**config.mk**
```make
export PLATFORM = asap7
export DESIGN_NAME = fifo_responder
export DESIGN_NICKNAME = d
export VERILOG_FILES = /design/src/rtl/fifo_resp_pkg.sv /design/src/rtl/fifo_resp_lfsr.sv /design/src/rtl/fifo_responder.sv
export SDC_FILE = /design/constraint.sdc
export NUM_CORES = 1
export LEC_CHECK = 0
export BUFFER_PORTS_ARGS = -buffer_cell BUFx2_ASAP7_75t_R
export CAP_MARGIN = 20
export CORE_ASPECT_RATIO = 1.1
export CORE_MARGIN = 1.5
export CORE_UTILIZATION = 55
export CORNER = BC
export DETAILED_ROUTE_END_ITERATION = 8
export PLACE_DENSITY = 0.75
export SETUP_SLACK_MARGIN = 20.0
export SKIP_LAST_GASP = 1
export SYNTH_ARGS = -nofsm -noshare
export SYNTH_HDL_FRONTEND = slang
export SYNTH_HIERARCHICAL = 1
export SYNTH_MINIMUM_KEEP_SIZE = 0
export SYNTH_SLANG_ARGS = --single-unit
```
**constraint.sdc**
```tcl
# times in ps, capacitances in fF
create_clock -name clk -period 590 [get_ports clk]
set_input_delay 147.5 -clock clk [delete_from_list [all_inputs] [get_ports clk]]
set_output_delay 147.5 -clock clk [all_outputs]
set_load 1 [all_outputs]
```
**src/rtl/fifo_resp_pkg.sv**
```systemverilog
// Shared constants and helpers for the fifo_responder slice.
// Optional stall injection is enabled by defining FIFO_RESP_STALL_EN.
package fifo_resp_pkg;

    // Fibonacci LFSR feedback taps 16,14,13,11 (bit positions 15,13,12,10).
    localparam logic [15:0] LFSR_TAPS         = 16'hB400;
    localparam logic [15:0] LFSR_DEFAULT_SEED = 16'hACE1;

    // Pointer width: index bits plus one wrap bit.
    function automatic int unsigned ptr_width(input int unsigned depth);
        return $clog2(depth) + 1;
    endfunction

endpackage

```
**src/rtl/fifo_resp_lfsr.sv**
```systemverilog
// 16-bit Fibonacci LFSR used as the stall source of fifo_responder.
// Only instantiated when FIFO_RESP_STALL_EN is defined.
module fifo_resp_lfsr
    import fifo_resp_pkg::*;
#(
    parameter logic [15:0] SEED = LFSR_DEFAULT_SEED
) (
    input  logic        clk,
    input  logic        rst,
    input  logic        en,
    output logic [15:0] out
);

    logic [15:0] lfsr_q;
    logic [15:0] lfsr_d;

    // Shift left, feeding back the XOR of the tapped bits.
    always_comb begin
        lfsr_d = lfsr_q;
        if (en) begin
            lfsr_d = {lfsr_q[14:0], ^(lfsr_q & LFSR_TAPS)};
        end
    end

    // State register, reloaded with the seed on reset.
    always_ff @(posedge clk) begin
        if (rst) begin
            lfsr_q <= SEED;
        end else begin
            lfsr_q <= lfsr_d;
        end
    end

    assign out = lfsr_q;

endmodule

```
**src/rtl/fifo_responder.sv**
```systemverilog
// Responding end of the push/pop FIFO protocol: flop-array FIFO with
// first-word-fall-through read data, occupancy and sticky error flags.
// Defining FIFO_RESP_STALL_EN adds LFSR-driven random stalls that mask
// both directions for a cycle.
module fifo_responder
    import fifo_resp_pkg::*;
#(
    parameter type         dtype      = logic [7:0],
    parameter int unsigned DEPTH      = 8,
    parameter int unsigned STALL_RATE = 4,
    parameter logic [15:0] LFSR_SEED  = LFSR_DEFAULT_SEED
) (
    input  logic                          clk,
    input  logic                          rst,
    input  logic                          flush,
    input  logic                          push,
    input  dtype                          wdata,
    output logic                          full,
    input  logic                          pop,
    output dtype                          rdata,
    output logic                          empty,
    output logic [ptr_width(DEPTH)-1:0]   usage,
    output logic                          overflow,
    output logic                          underflow
);

    localparam int unsigned PW = ptr_width(DEPTH);
    localparam int unsigned AW = PW - 1;

    typedef logic [PW-1:0] ptr_t;

    localparam ptr_t DEPTH_P = ptr_t'(DEPTH);

    dtype mem_q [DEPTH];
    ptr_t wr_ptr_q, wr_ptr_d;
    ptr_t rd_ptr_q, rd_ptr_d;
    logic ovf_q, ovf_d;
    logic unf_q, unf_d;
    logic stall;

    logic full_int;
    logic empty_int;
    logic push_ok;
    logic pop_ok;
    ptr_t level;

`ifdef FIFO_RESP_STALL_EN
    localparam logic [4:0] STALL_THR = 5'(STALL_RATE);

    logic [15:0] lfsr;
    logic        stall_q;
    logic        unused_lfsr_hi;

    fifo_resp_lfsr #(
        .SEED (LFSR_SEED)
    ) u_lfsr (
        .clk (clk),
        .rst (rst),
        .en  (1'b1),
        .out (lfsr)
    );

    assign unused_lfsr_hi = ^lfsr[15:4];

    // Registered stall decision from the low LFSR nibble.
    always_ff @(posedge clk) begin
        if (rst) begin
            stall_q <= 1'b0;
        end else begin
            stall_q <= ({1'b0, lfsr[3:0]} < STALL_THR);
        end
    end

    assign stall = stall_q;
`else
    logic unused_stall_cfg;

    assign unused_stall_cfg = ^{LFSR_SEED, 5'(STALL_RATE)};
    assign stall            = 1'b0;
`endif

    assign level     = wr_ptr_q - rd_ptr_q;
    assign full_int  = (level == DEPTH_P);
    assign empty_int = (level == '0);

    assign full      = full_int | stall;
    assign empty     = empty_int | stall;
    assign usage     = level;
    assign overflow  = ovf_q;
    assign underflow = unf_q;
    assign rdata     = empty_int ? dtype'('0) : mem_q[rd_ptr_q[AW-1:0]];

    assign push_ok = push & ~full;
    assign pop_ok  = pop & ~empty;

    // Next pointers and sticky flags; flush discards any same-cycle request.
    always_comb begin
        wr_ptr_d = wr_ptr_q;
        rd_ptr_d = rd_ptr_q;
        ovf_d    = ovf_q;
        unf_d    = unf_q;
        if (flush) begin
            wr_ptr_d = '0;
            rd_ptr_d = '0;
            ovf_d    = 1'b0;
            unf_d    = 1'b0;
        end else begin
            if (push_ok) begin
                wr_ptr_d = wr_ptr_q + ptr_t'(1);
            end
            if (pop_ok) begin
                rd_ptr_d = rd_ptr_q + ptr_t'(1);
            end
            // Flags track the real occupancy, so stall-only rejections never set them.
            if (push && full_int) begin
                ovf_d = 1'b1;
            end
            if (pop && empty_int) begin
                unf_d = 1'b1;
            end
        end
    end

    // Pointer and flag registers.
    always_ff @(posedge clk) begin
        if (rst) begin
            wr_ptr_q <= '0;
            rd_ptr_q <= '0;
            ovf_q    <= 1'b0;
            unf_q    <= 1'b0;
        end else begin
            wr_ptr_q <= wr_ptr_d;
            rd_ptr_q <= rd_ptr_d;
            ovf_q    <= ovf_d;
            unf_q    <= unf_d;
        end
    end

    // Storage write on an accepted push; contents are never cleared.
    always_ff @(posedge clk) begin
        if (push_ok && !flush && !rst) begin
            mem_q[wr_ptr_q[AW-1:0]] <= wdata;
        end
    end

endmodule
```
==> results of run 1 <==
## registers in the layout (all words and copies together) (netlist names), named ones only
signal     cells
underflow      1
overflow       1
wr_ptr_q       4
rd_ptr_q       4
mem_q         64
## kinds of logic (layout without fill, tap and decap cells)
logic type | count (synthesis) | count (layout) | share of synthesized area
AND/OR/NAND/NOR | 153 | 153 | 0.242
AO/OA/AOI/OAI | 118 | 118 | 0.216
buffers and inverters | 100 | 113 | 0.113
flip-flops | 77 | 77 | 0.397
XOR/XNOR | 10 | 10 | 0.0288
adder cells (fa/ha/maj) | 1 | 1 | 0.00361
## path summary, 6_finish.rpt
path                                  start     endpoint  slack, ps
worst max-delay path            wr_ptr_q[0]        empty        120
worst min register to register  mem_q[6][3]  mem_q[6][3]         45
worst min-delay path            mem_q[6][3]  mem_q[6][3]         45
worst max register to register  wr_ptr_q[0]  mem_q[7][4]        259
## power by group through the flow
stage	logic, mW	clock network [mW]	registers, mW
final	0.0675	0.122	0.228
after global routing	0.0707	0.128	0.229
after CTS	0.0675	0.122	0.228
after detailed placement	0.0671	0	0.236
after global placement	0.0671	0	0.236
after floorplan	0.0578	0	0.234
## cell usage after synthesis
master,number
DFFHQNx1,77
XNOR2x2,6
OR3x1,16
OAI21x1,1
BUFx12f,2
NAND2x1,40
AOI221x1,1
AND3x1,65
FAx1,1
BUFx4f,1
BUFx3,3
BUFx2,17
NOR2x1,11
AND4x1,9
AND2x2,8
INVx2,2
OR3x2,1
NAND3x1,1
AO221x1,1
BUFx6f,8
AO211x2,1
XNOR2x1,2
INVx1,66
OA21x2,4
INVx3,1
AOI21x1,2
NAND2x2,2
OA211x2,39
XOR2x2,2
AO21x1,49
AO21x2,20
## worst min-delay path, cell delays in order, from the launching register on
cell and delay [ps]:
DFFHQNx1 37, INVx1 7, AO21x1 15
## stage by stage
step	instance area, um2	util
2_1_floorplan	56.6	-
3_3_place_gp	57.6	0.584
3_5_place_dp	57.6	0.584
4_1_cts	59.1	0.599
5_1_grt	59.1	0.599
6_report	59.1	0.599
## area by class of cell
type	instances	area, um2	share of cell area
clock buffers	16	1.53	0.0259
inverters	69	3.08	0.0520
multi-input cells	282	27.8	0.470
flip-flops and latches	77	22.5	0.380
well taps	76	2.22	0.0375
repair buffers	28	2.04	0.0345
## routing by layer
layer / vias to the layer above / GRT usage / wire (um)
M2: 2083 / 0.188 / 452
M6: 0 / 0 / 0
M1: 1554 / - / -
M7: - / 0 / 0
M3: 243 / 0.157 / 525
M5: 0 / 0.0252 / 25
M4: 27 / 0.0193 / 112
==> results.yml, run 1 <==
place:
  io_buffers: 28
  place_ws_ps: 177
  placed_cells: 532
  place.gp.congestion: 0.545
  hpwl_um: 746
min_path:
  holdPathStages: 2
  hold_class: "reg2reg"
detailed_routing:
  firstDrtPassIters: 4
  wirelength_mm: 1.12
  drc_errors: 0
  wire_per_inst_um: 2.03
  drt_iter0_drc: 90
  drtAntennaViolNets: 0
  vias: 3907
  vias_per_cell: 7.13
floorplanning:
  die_w_um: 12.7
  ios: 29
  core_um2: 98.6
  die_y_um: 13.6
  start_util: 0.574
  row_count: 38
  dieArea_um2: 173
critical_path:
  cp_slowest_cell: "DFFHQNx1"
  max_stage_delay_ps: 79
  crit_fanout: 18
  worstSetupStartpointType: "flip-flop"
  worstPathArrival_ps: 323
  path_buf_inv: 2
  path_depth: 8
  cp_common_cell: "XNOR2x1"
  r2r_cells: 8
  required_ps: 443
  worstSetupPathType: "reg2out"
  cpLargestDelayFamily: "flip-flops"
  cp_cell_sequence: "NAND2x1 -> FAx1 -> XNOR2x1 -> XNOR2x1 -> OR3x2 -> AO211x2 -> INVx3 -> BUFx2"
  endpoint_kind: "primary output"
logic_synthesis:
  synth_nets: 473
  ys_types: 31
  ys_top_cells_by_area: "DFFHQNx1, AND3x1, OA211x2, AO21x1, NAND2x1"
  yosysTopAreaCell: "DFFHQNx1"
  seq_area_frac_synth: 0.397
  synth_top_cell_area_share: 0.397
  ys_warn_count: 32
  synth_cells: 459
  synth_area_per_cell_um2: 0.123
  synth-seq-cells: 77
  syn-cell-area_um2: 56.6
layout:
  fillers: 553
  final_cell_mix: "DFFHQNx1, INVx1, AND3x1"
  fin_cells: 548
  area_growth_pct: 4.40
  n_antenna_cell: 0
  finalNetCount: 481
  final_common_cell: "DFFHQNx1"
  layout-drive-gt1-share: 0.278
power:
  p_switching_uw: 108
  seqPwrFrac: 0.546
  p_per_area_nw_per_um2: 7070
  peakVddDrop_uv: 2080
  switching_share: 0.259
  clockPowerShare: 0.292
  power_frac_comb: 0.162
  p_total_uw: 418
  p_leak_nw: 39.3
  intPower_uw: 310
clocking:
  path_clk_slew_ps: 27
  ctsHtreeMaxLevel: 3
  cts_tree: "done"
  clock_latency_ps: 48
  clockRootBuffer: "BUFx2"
  cts_hold_buf: 0
  clockBufferDepth: 2
  cts_resized: 0
  postCtsSetupRepairBufs: 0
  clock_sinks: 77
  cts-buffers-inserted: 9
sta:
  worstMarginPinSlew_ps: 267
  min_period_ps: 470
  fmax_ghz: 2.13
  rsz0062_at_grt: "no"
  post-route-worst-setup-slack_ps: 120
  period_share: 0.797
  worst_hold_slack_ps: 45.4
  slew_headroom: 0.166
  slew_viol_final: 0
  finClkSkew_ps: 4.15
  finalHoldViolCount: 0
  setup_violations: 0
  fin_tns_setup_ps: 0
global_route:
  grt_pass1_wl_mm: 1.78
  grt_max_degree: 65
  grtUsageTotal: 0.0801
  first_global_vias: 3547
  gr-total-overflow: 0
run:
  drv_cap: 0
status:
  status: "completed"
Note: power is estimated with default switching activity, not from simulation.
==> inputs of run 2 (changes only) <==
PLACE_DENSITY = 0.78   (was 0.75)
clock period = 410 ps   (was 590 ps; I/O delays follow)
==> run 2 against run 1 <==
- flip-flop and latch count unchanged
- setup slack got worse by 91 ps
- clock-buffer cell count shrank 2
- final area is 2.2% higher
- via count up 4.5%
- wire length up 4.6%
- clock power rose by 48%
- power grew 46%
- sequential share of layout area is 0.79 points lower
- critical path depth grew 1
- hold slack improved by 0.45 ps
- sequential power grew 43%
- critical path type unchanged
==> results.yml, run 2 (synthesized netlist as in run 1, its figures left out) <==
status:
  status: "completed"
sta:
  setup_violations: 0
  slew_viol_final: 0
  min_period_ps: 381
  finClkSkew_ps: 4.02
  finalHoldViolCount: 0
  fin_tns_setup_ps: 0
  worstMarginPinSlew_ps: 116
  rsz0062_at_grt: "no"
  period_share: 0.930
  fmax_ghz: 2.62
  slew_headroom: 0.637
global_route:
  grtUsageTotal: 0.0828
  gr-total-overflow: 0
  grt_pass1_wl_mm: 1.83
  grt_max_degree: 25
  first_global_vias: 3597
layout:
  largest_register_ffs: 64
  n_antenna_cell: 0
  fin_cells: 559
  finalNetCount: 492
  area_growth_pct: 6.70
  final_cell_mix: "DFFHQNx1, INVx1, AND3x1"
  final_common_cell: "DFFHQNx1"
  layout-drive-gt1-share: 0.300
detailed_routing:
  drtAntennaViolNets: 0
  drt-m2-wl_um: 454
  wl_m4_um: 129
  firstDrtPassIters: 4
  wire_per_inst_um: 2.09
  drt_iter0_drc: 140
  vias: 4081
  drc_errors: 0
  m3WireLength_um: 558
  vias_per_cell: 7.30
  wirelength_mm: 1.17
floorplanning:
  core_um2: 98.6
  ios: 29
  start_util: 0.574
  die_y_um: 13.6
  row_count: 38
  die_w_um: 12.7
  dieArea_um2: 173
critical_path:
  required_ps: 308
  worstPathArrival_ps: 279
  endpoint_kind: "primary output"
  worstSetupStartpointType: "flip-flop"
  worstSetupPathType: "reg2out"
  crit_fanout: 6
clocking:
  cts-buffers-inserted: 9
  cts_hold_buf: 0
  clockRootBuffer: "BUFx2"
  path_clk_slew_ps: 28
  clock_sinks: 77
  ctsHtreeMaxLevel: 3
  clockBufferDepth: 2
  clock_latency_ps: 47
  cts_tree: "done"
place:
  place.gp.congestion: 0.544
  io_buffers: 28
  placed_cells: 536
  hpwl_um: 766
min_path:
  hold_class: "reg2reg"
power:
  p_leak_nw: 41.0
  peakVddDrop_uv: 2890
  p_per_area_nw_per_um2: 10100
run:
  drv_cap: 0
==> run 2: worst max-delay path: stages (launching register included) <==
cell	delay, ps
DFFHQNx1	49
INVx2	15
NAND2x2	13
FAx1	17
XNOR2x1	23
XNOR2x1	19
OR3x2	33
AO211x2	28
AND3x1	15
BUFx2	14
==> run 2: routing by layer <==
| metal | GRT usage | part of all wire | vias up |
|---|---|---|---|
| M1 | - | - | 1578 |
| M2 | 0.201 | 0.39 | 2179 |
| M3 | 0.160 | 0.48 | 295 |
| M4 | 0.0182 | 0.11 | 29 |
| M5 | 0.0233 | 0.021 | 0 |
| M6 | 0 | 0 | 0 |
| M7 | 0 | 0 | - |
==> run 2: cell type report <==
cell class / count / area, um2
sequential: 77 / 22.5
multi-input combinational: 283 / 28.1
tap: 76 / 2.22
inverter: 69 / 3.09
clock inverter: 2 / 0.146
clock buffer: 14 / 1.43
timing repair buffer: 38 / 2.97
fill: 513 / 38.2
==> run 2: stage by stage <==
stage / cell area, um2 / hold WS, ps / worst slack (ps) / utilization / total power [mW]
finish: 60.4 / 45.8 / 28.7 / 0.613 / 0.610
CTS: 59.8 / 45.8 / 22.6 / 0.607 / 0.607
floorplan: 56.6 / 43.6 / 72.9 / - / 0.420
detailed placement: 58.0 / 44.6 / 61.3 / 0.588 / 0.436
global route: 60.4 / 46.8 / 19.9 / 0.613 / 0.625
global placement: 58.0 / 44.5 / 68.8 / 0.588 / 0.435
==> run 2: power by group <==
part / leakage [nW] / internal [mW] / switching [mW]
sequential: 12.7 / 0.313 / 0.0134
clock: 1.16 / 0.0796 / 0.100
combinational: 27.1 / 0.0560 / 0.0474
==> run 2: timing repair <==
action,4_1_cts,5_1_grt
setup endpoints to repair,9,9
gates cloned,1,0
resized for setup,2,1
pin swaps,0,2
setup buffers,0,6
==> run 2: final timing paths <==
kind / startpoint / to / slack (ps) / depth (start not counted)
worst min-delay path: mem_q[3][1] / mem_q[3][1] / 46 / 2
worst max register to register: rd_ptr_q[0] / mem_q[6][6] / 96 / 10
worst max-delay path: rd_ptr_q[0] / rdata[0] / 29 / 9
worst min register to register: mem_q[3][1] / mem_q[3][1] / 46 / 2
==> inputs of run 3 (changes only) <==
CORE_UTILIZATION = 52   (was 55)
PLACE_DENSITY = 0.75   (was 0.78)
==> run 3 against run 2 <==
- hold slack lost 0.63 ps
- wire length down 2.0%
- final area grew 0.80%
- global-route usage fell by 0.48 points
- first-iteration DRC count decreased by 41%
- sequential power is essentially flat
- non-clock buffer count rose by 1
- power rose by 5.1%
- critical path depth stayed put
- register-to-register slack got worse by 3 ps
- sequential share of layout area shrank 0.29 points
- die area increased by 4.4%
- largest power group unchanged
==> results.yml, run 3 (synthesized netlist as in run 1, its figures left out) <==
clocking:
  clock_sinks: 77
  cts_hold_buf: 0
  clockRootBuffer: "BUFx4"
  clockBufferDepth: 2
  ctsHtreeMaxLevel: 3
  cts-buffers-inserted: 9
  path_clk_slew_ps: 19
  cts_tree: "done"
  clock_latency_ps: 47
power:
  clockPowerShare: 0.327
  peakVddDrop_uv: 3130
  switching_share: 0.250
  p_switching_uw: 160
  p_total_uw: 641
  power_frac_comb: 0.163
  seqPwrFrac: 0.510
  p_leak_nw: 41.4
  p_per_area_nw_per_um2: 10500
  intPower_uw: 481
detailed_routing:
  drc_errors: 0
  firstDrtPassIters: 3
  vias_per_cell: 7.12
  drt_iter0_drc: 82
  wirelength_mm: 1.14
  wire_per_inst_um: 2.03
  vias: 4016
  drtAntennaViolNets: 0
critical_path:
  cp_cell_sequence: "INVx2 -> NAND2x1 -> FAx1 -> XNOR2x1 -> XNOR2x1 -> OR3x2 -> AO211x2 -> INVx3 -> BUFx2"
  path_buf_inv: 3
  cpLargestDelayFamily: "simple AND/OR/NAND/NOR gates"
  cp_common_cell: "XNOR2x1"
  endpoint_kind: "primary output"
  worstSetupStartpointType: "flip-flop"
  crit_fanout: 6
  cp_slowest_cell: "DFFHQNx1"
  worstSetupPathType: "reg2out"
  required_ps: 308
  worstPathArrival_ps: 276
  max_stage_delay_ps: 46
sta:
  finClkSkew_ps: 2.53
  finalHoldViolCount: 0
  worst_hold_slack_ps: 45.2
  setup_violations: 0
  fmax_ghz: 2.64
  post-route-worst-setup-slack_ps: 31.3
  rsz0062_at_grt: "no"
  slew_headroom: 0.635
  slew_viol_final: 0
  min_period_ps: 379
  fin_tns_setup_ps: 0
  worstMarginPinSlew_ps: 117
  period_share: 0.924
global_route:
  first_global_vias: 3613
  gr-total-overflow: 0
  grt_pass1_wl_mm: 1.81
  grt_max_degree: 27
  grtUsageTotal: 0.0780
layout:
  final_common_cell: "DFFHQNx1"
  final_util: 0.567
  final_cell_mix: "DFFHQNx1, INVx1, AND3x1"
  n_antenna_cell: 0
  layout-drive-gt1-share: 0.300
  finalNetCount: 493
  area_growth_pct: 7.55
  largest_register_ffs: 64
  fin_cells: 564
  fin_area_um2: 60.9
place:
  hpwl_um: 769
  place.gp.congestion: 0.551
  place_ws_ps: 61.7
  placed_cells: 540
  io_buffers: 28
  dpl-instance-area_um2: 58.1
floorplanning:
  ios: 29
  row_count: 40
  die_y_um: 13.9
  dieArea_um2: 181
  start_util: 0.528
  die_w_um: 12.9
  core_um2: 107
status:
  status: "completed"
run:
  drv_cap: 0
min_path:
  hold_class: "reg2reg"
==> run 3: changes by cell type in the layout (fill, tap and decap cells not counted) <==
cell	before	now
BUFx4f	2	0
NAND2x1	39	40
NAND2x2	3	2
BUFx12	2	3
BUFx4	0	9
BUFx2	38	30
BUFx3	9	10
==> run 3: power by group through the flow <==
stage / Clock, mW / Combinational, mW / Sequential [mW]
after CTS: 0.212 / 0.100 / 0.327
after detailed placement: 0 / 0.0985 / 0.338
after global routing: 0.220 / 0.109 / 0.328
after floorplan: 0 / 0.0832 / 0.337
after global placement: 0 / 0.0980 / 0.338
final: 0.209 / 0.104 / 0.327
==> run 3: layout make-up <==
cell class | count | area (um2)
fill | 554 | 46.4
clock inverter | 2 | 0.146
sequential | 77 | 22.5
tap | 80 | 2.33
timing repair buffer | 39 | 3.06
multi-input combinational | 283 | 28.0
inverter | 69 | 3.09
clock buffer | 14 | 1.76
==> run 3: timing repair <==
action,CTS,global route
pin swaps,0,2
setup buffers,0,7
resized for setup,2,0
gates cloned,1,0
hold endpoints to repair,0,0
endpoints found under the setup margin,9,9
==> run 3: per-layer routing <==
metal  track usage  wire (um)  vias to the layer above
M1               -          -                     1580
M2           0.192        468                     2147
M3           0.143        526                      262
M4          0.0198        116                       27
M5          0.0271         32                        0
M6               0          0                        0
M7               0          0                        -
==> run 3: tightest hold or removal path: cells and delay by family, from the launching register on <==
kind | cells | cell delay [ps]
DFF | 1 | 36
AOI/OAI and AO/OA | 1 | 15
buffers and inverters | 1 | 7
==> run 3: path summary, 6_finish.rpt <==
path                            slack [ps]         from  cells after the start     endpoint
worst min-delay path                    45  mem_q[3][1]                      2  mem_q[3][1]
worst max register to register          94  rd_ptr_q[0]                     11  mem_q[2][3]
worst max-delay path                    31  rd_ptr_q[0]                      9        empty
worst min register to register          45  mem_q[3][1]                      2  mem_q[3][1]
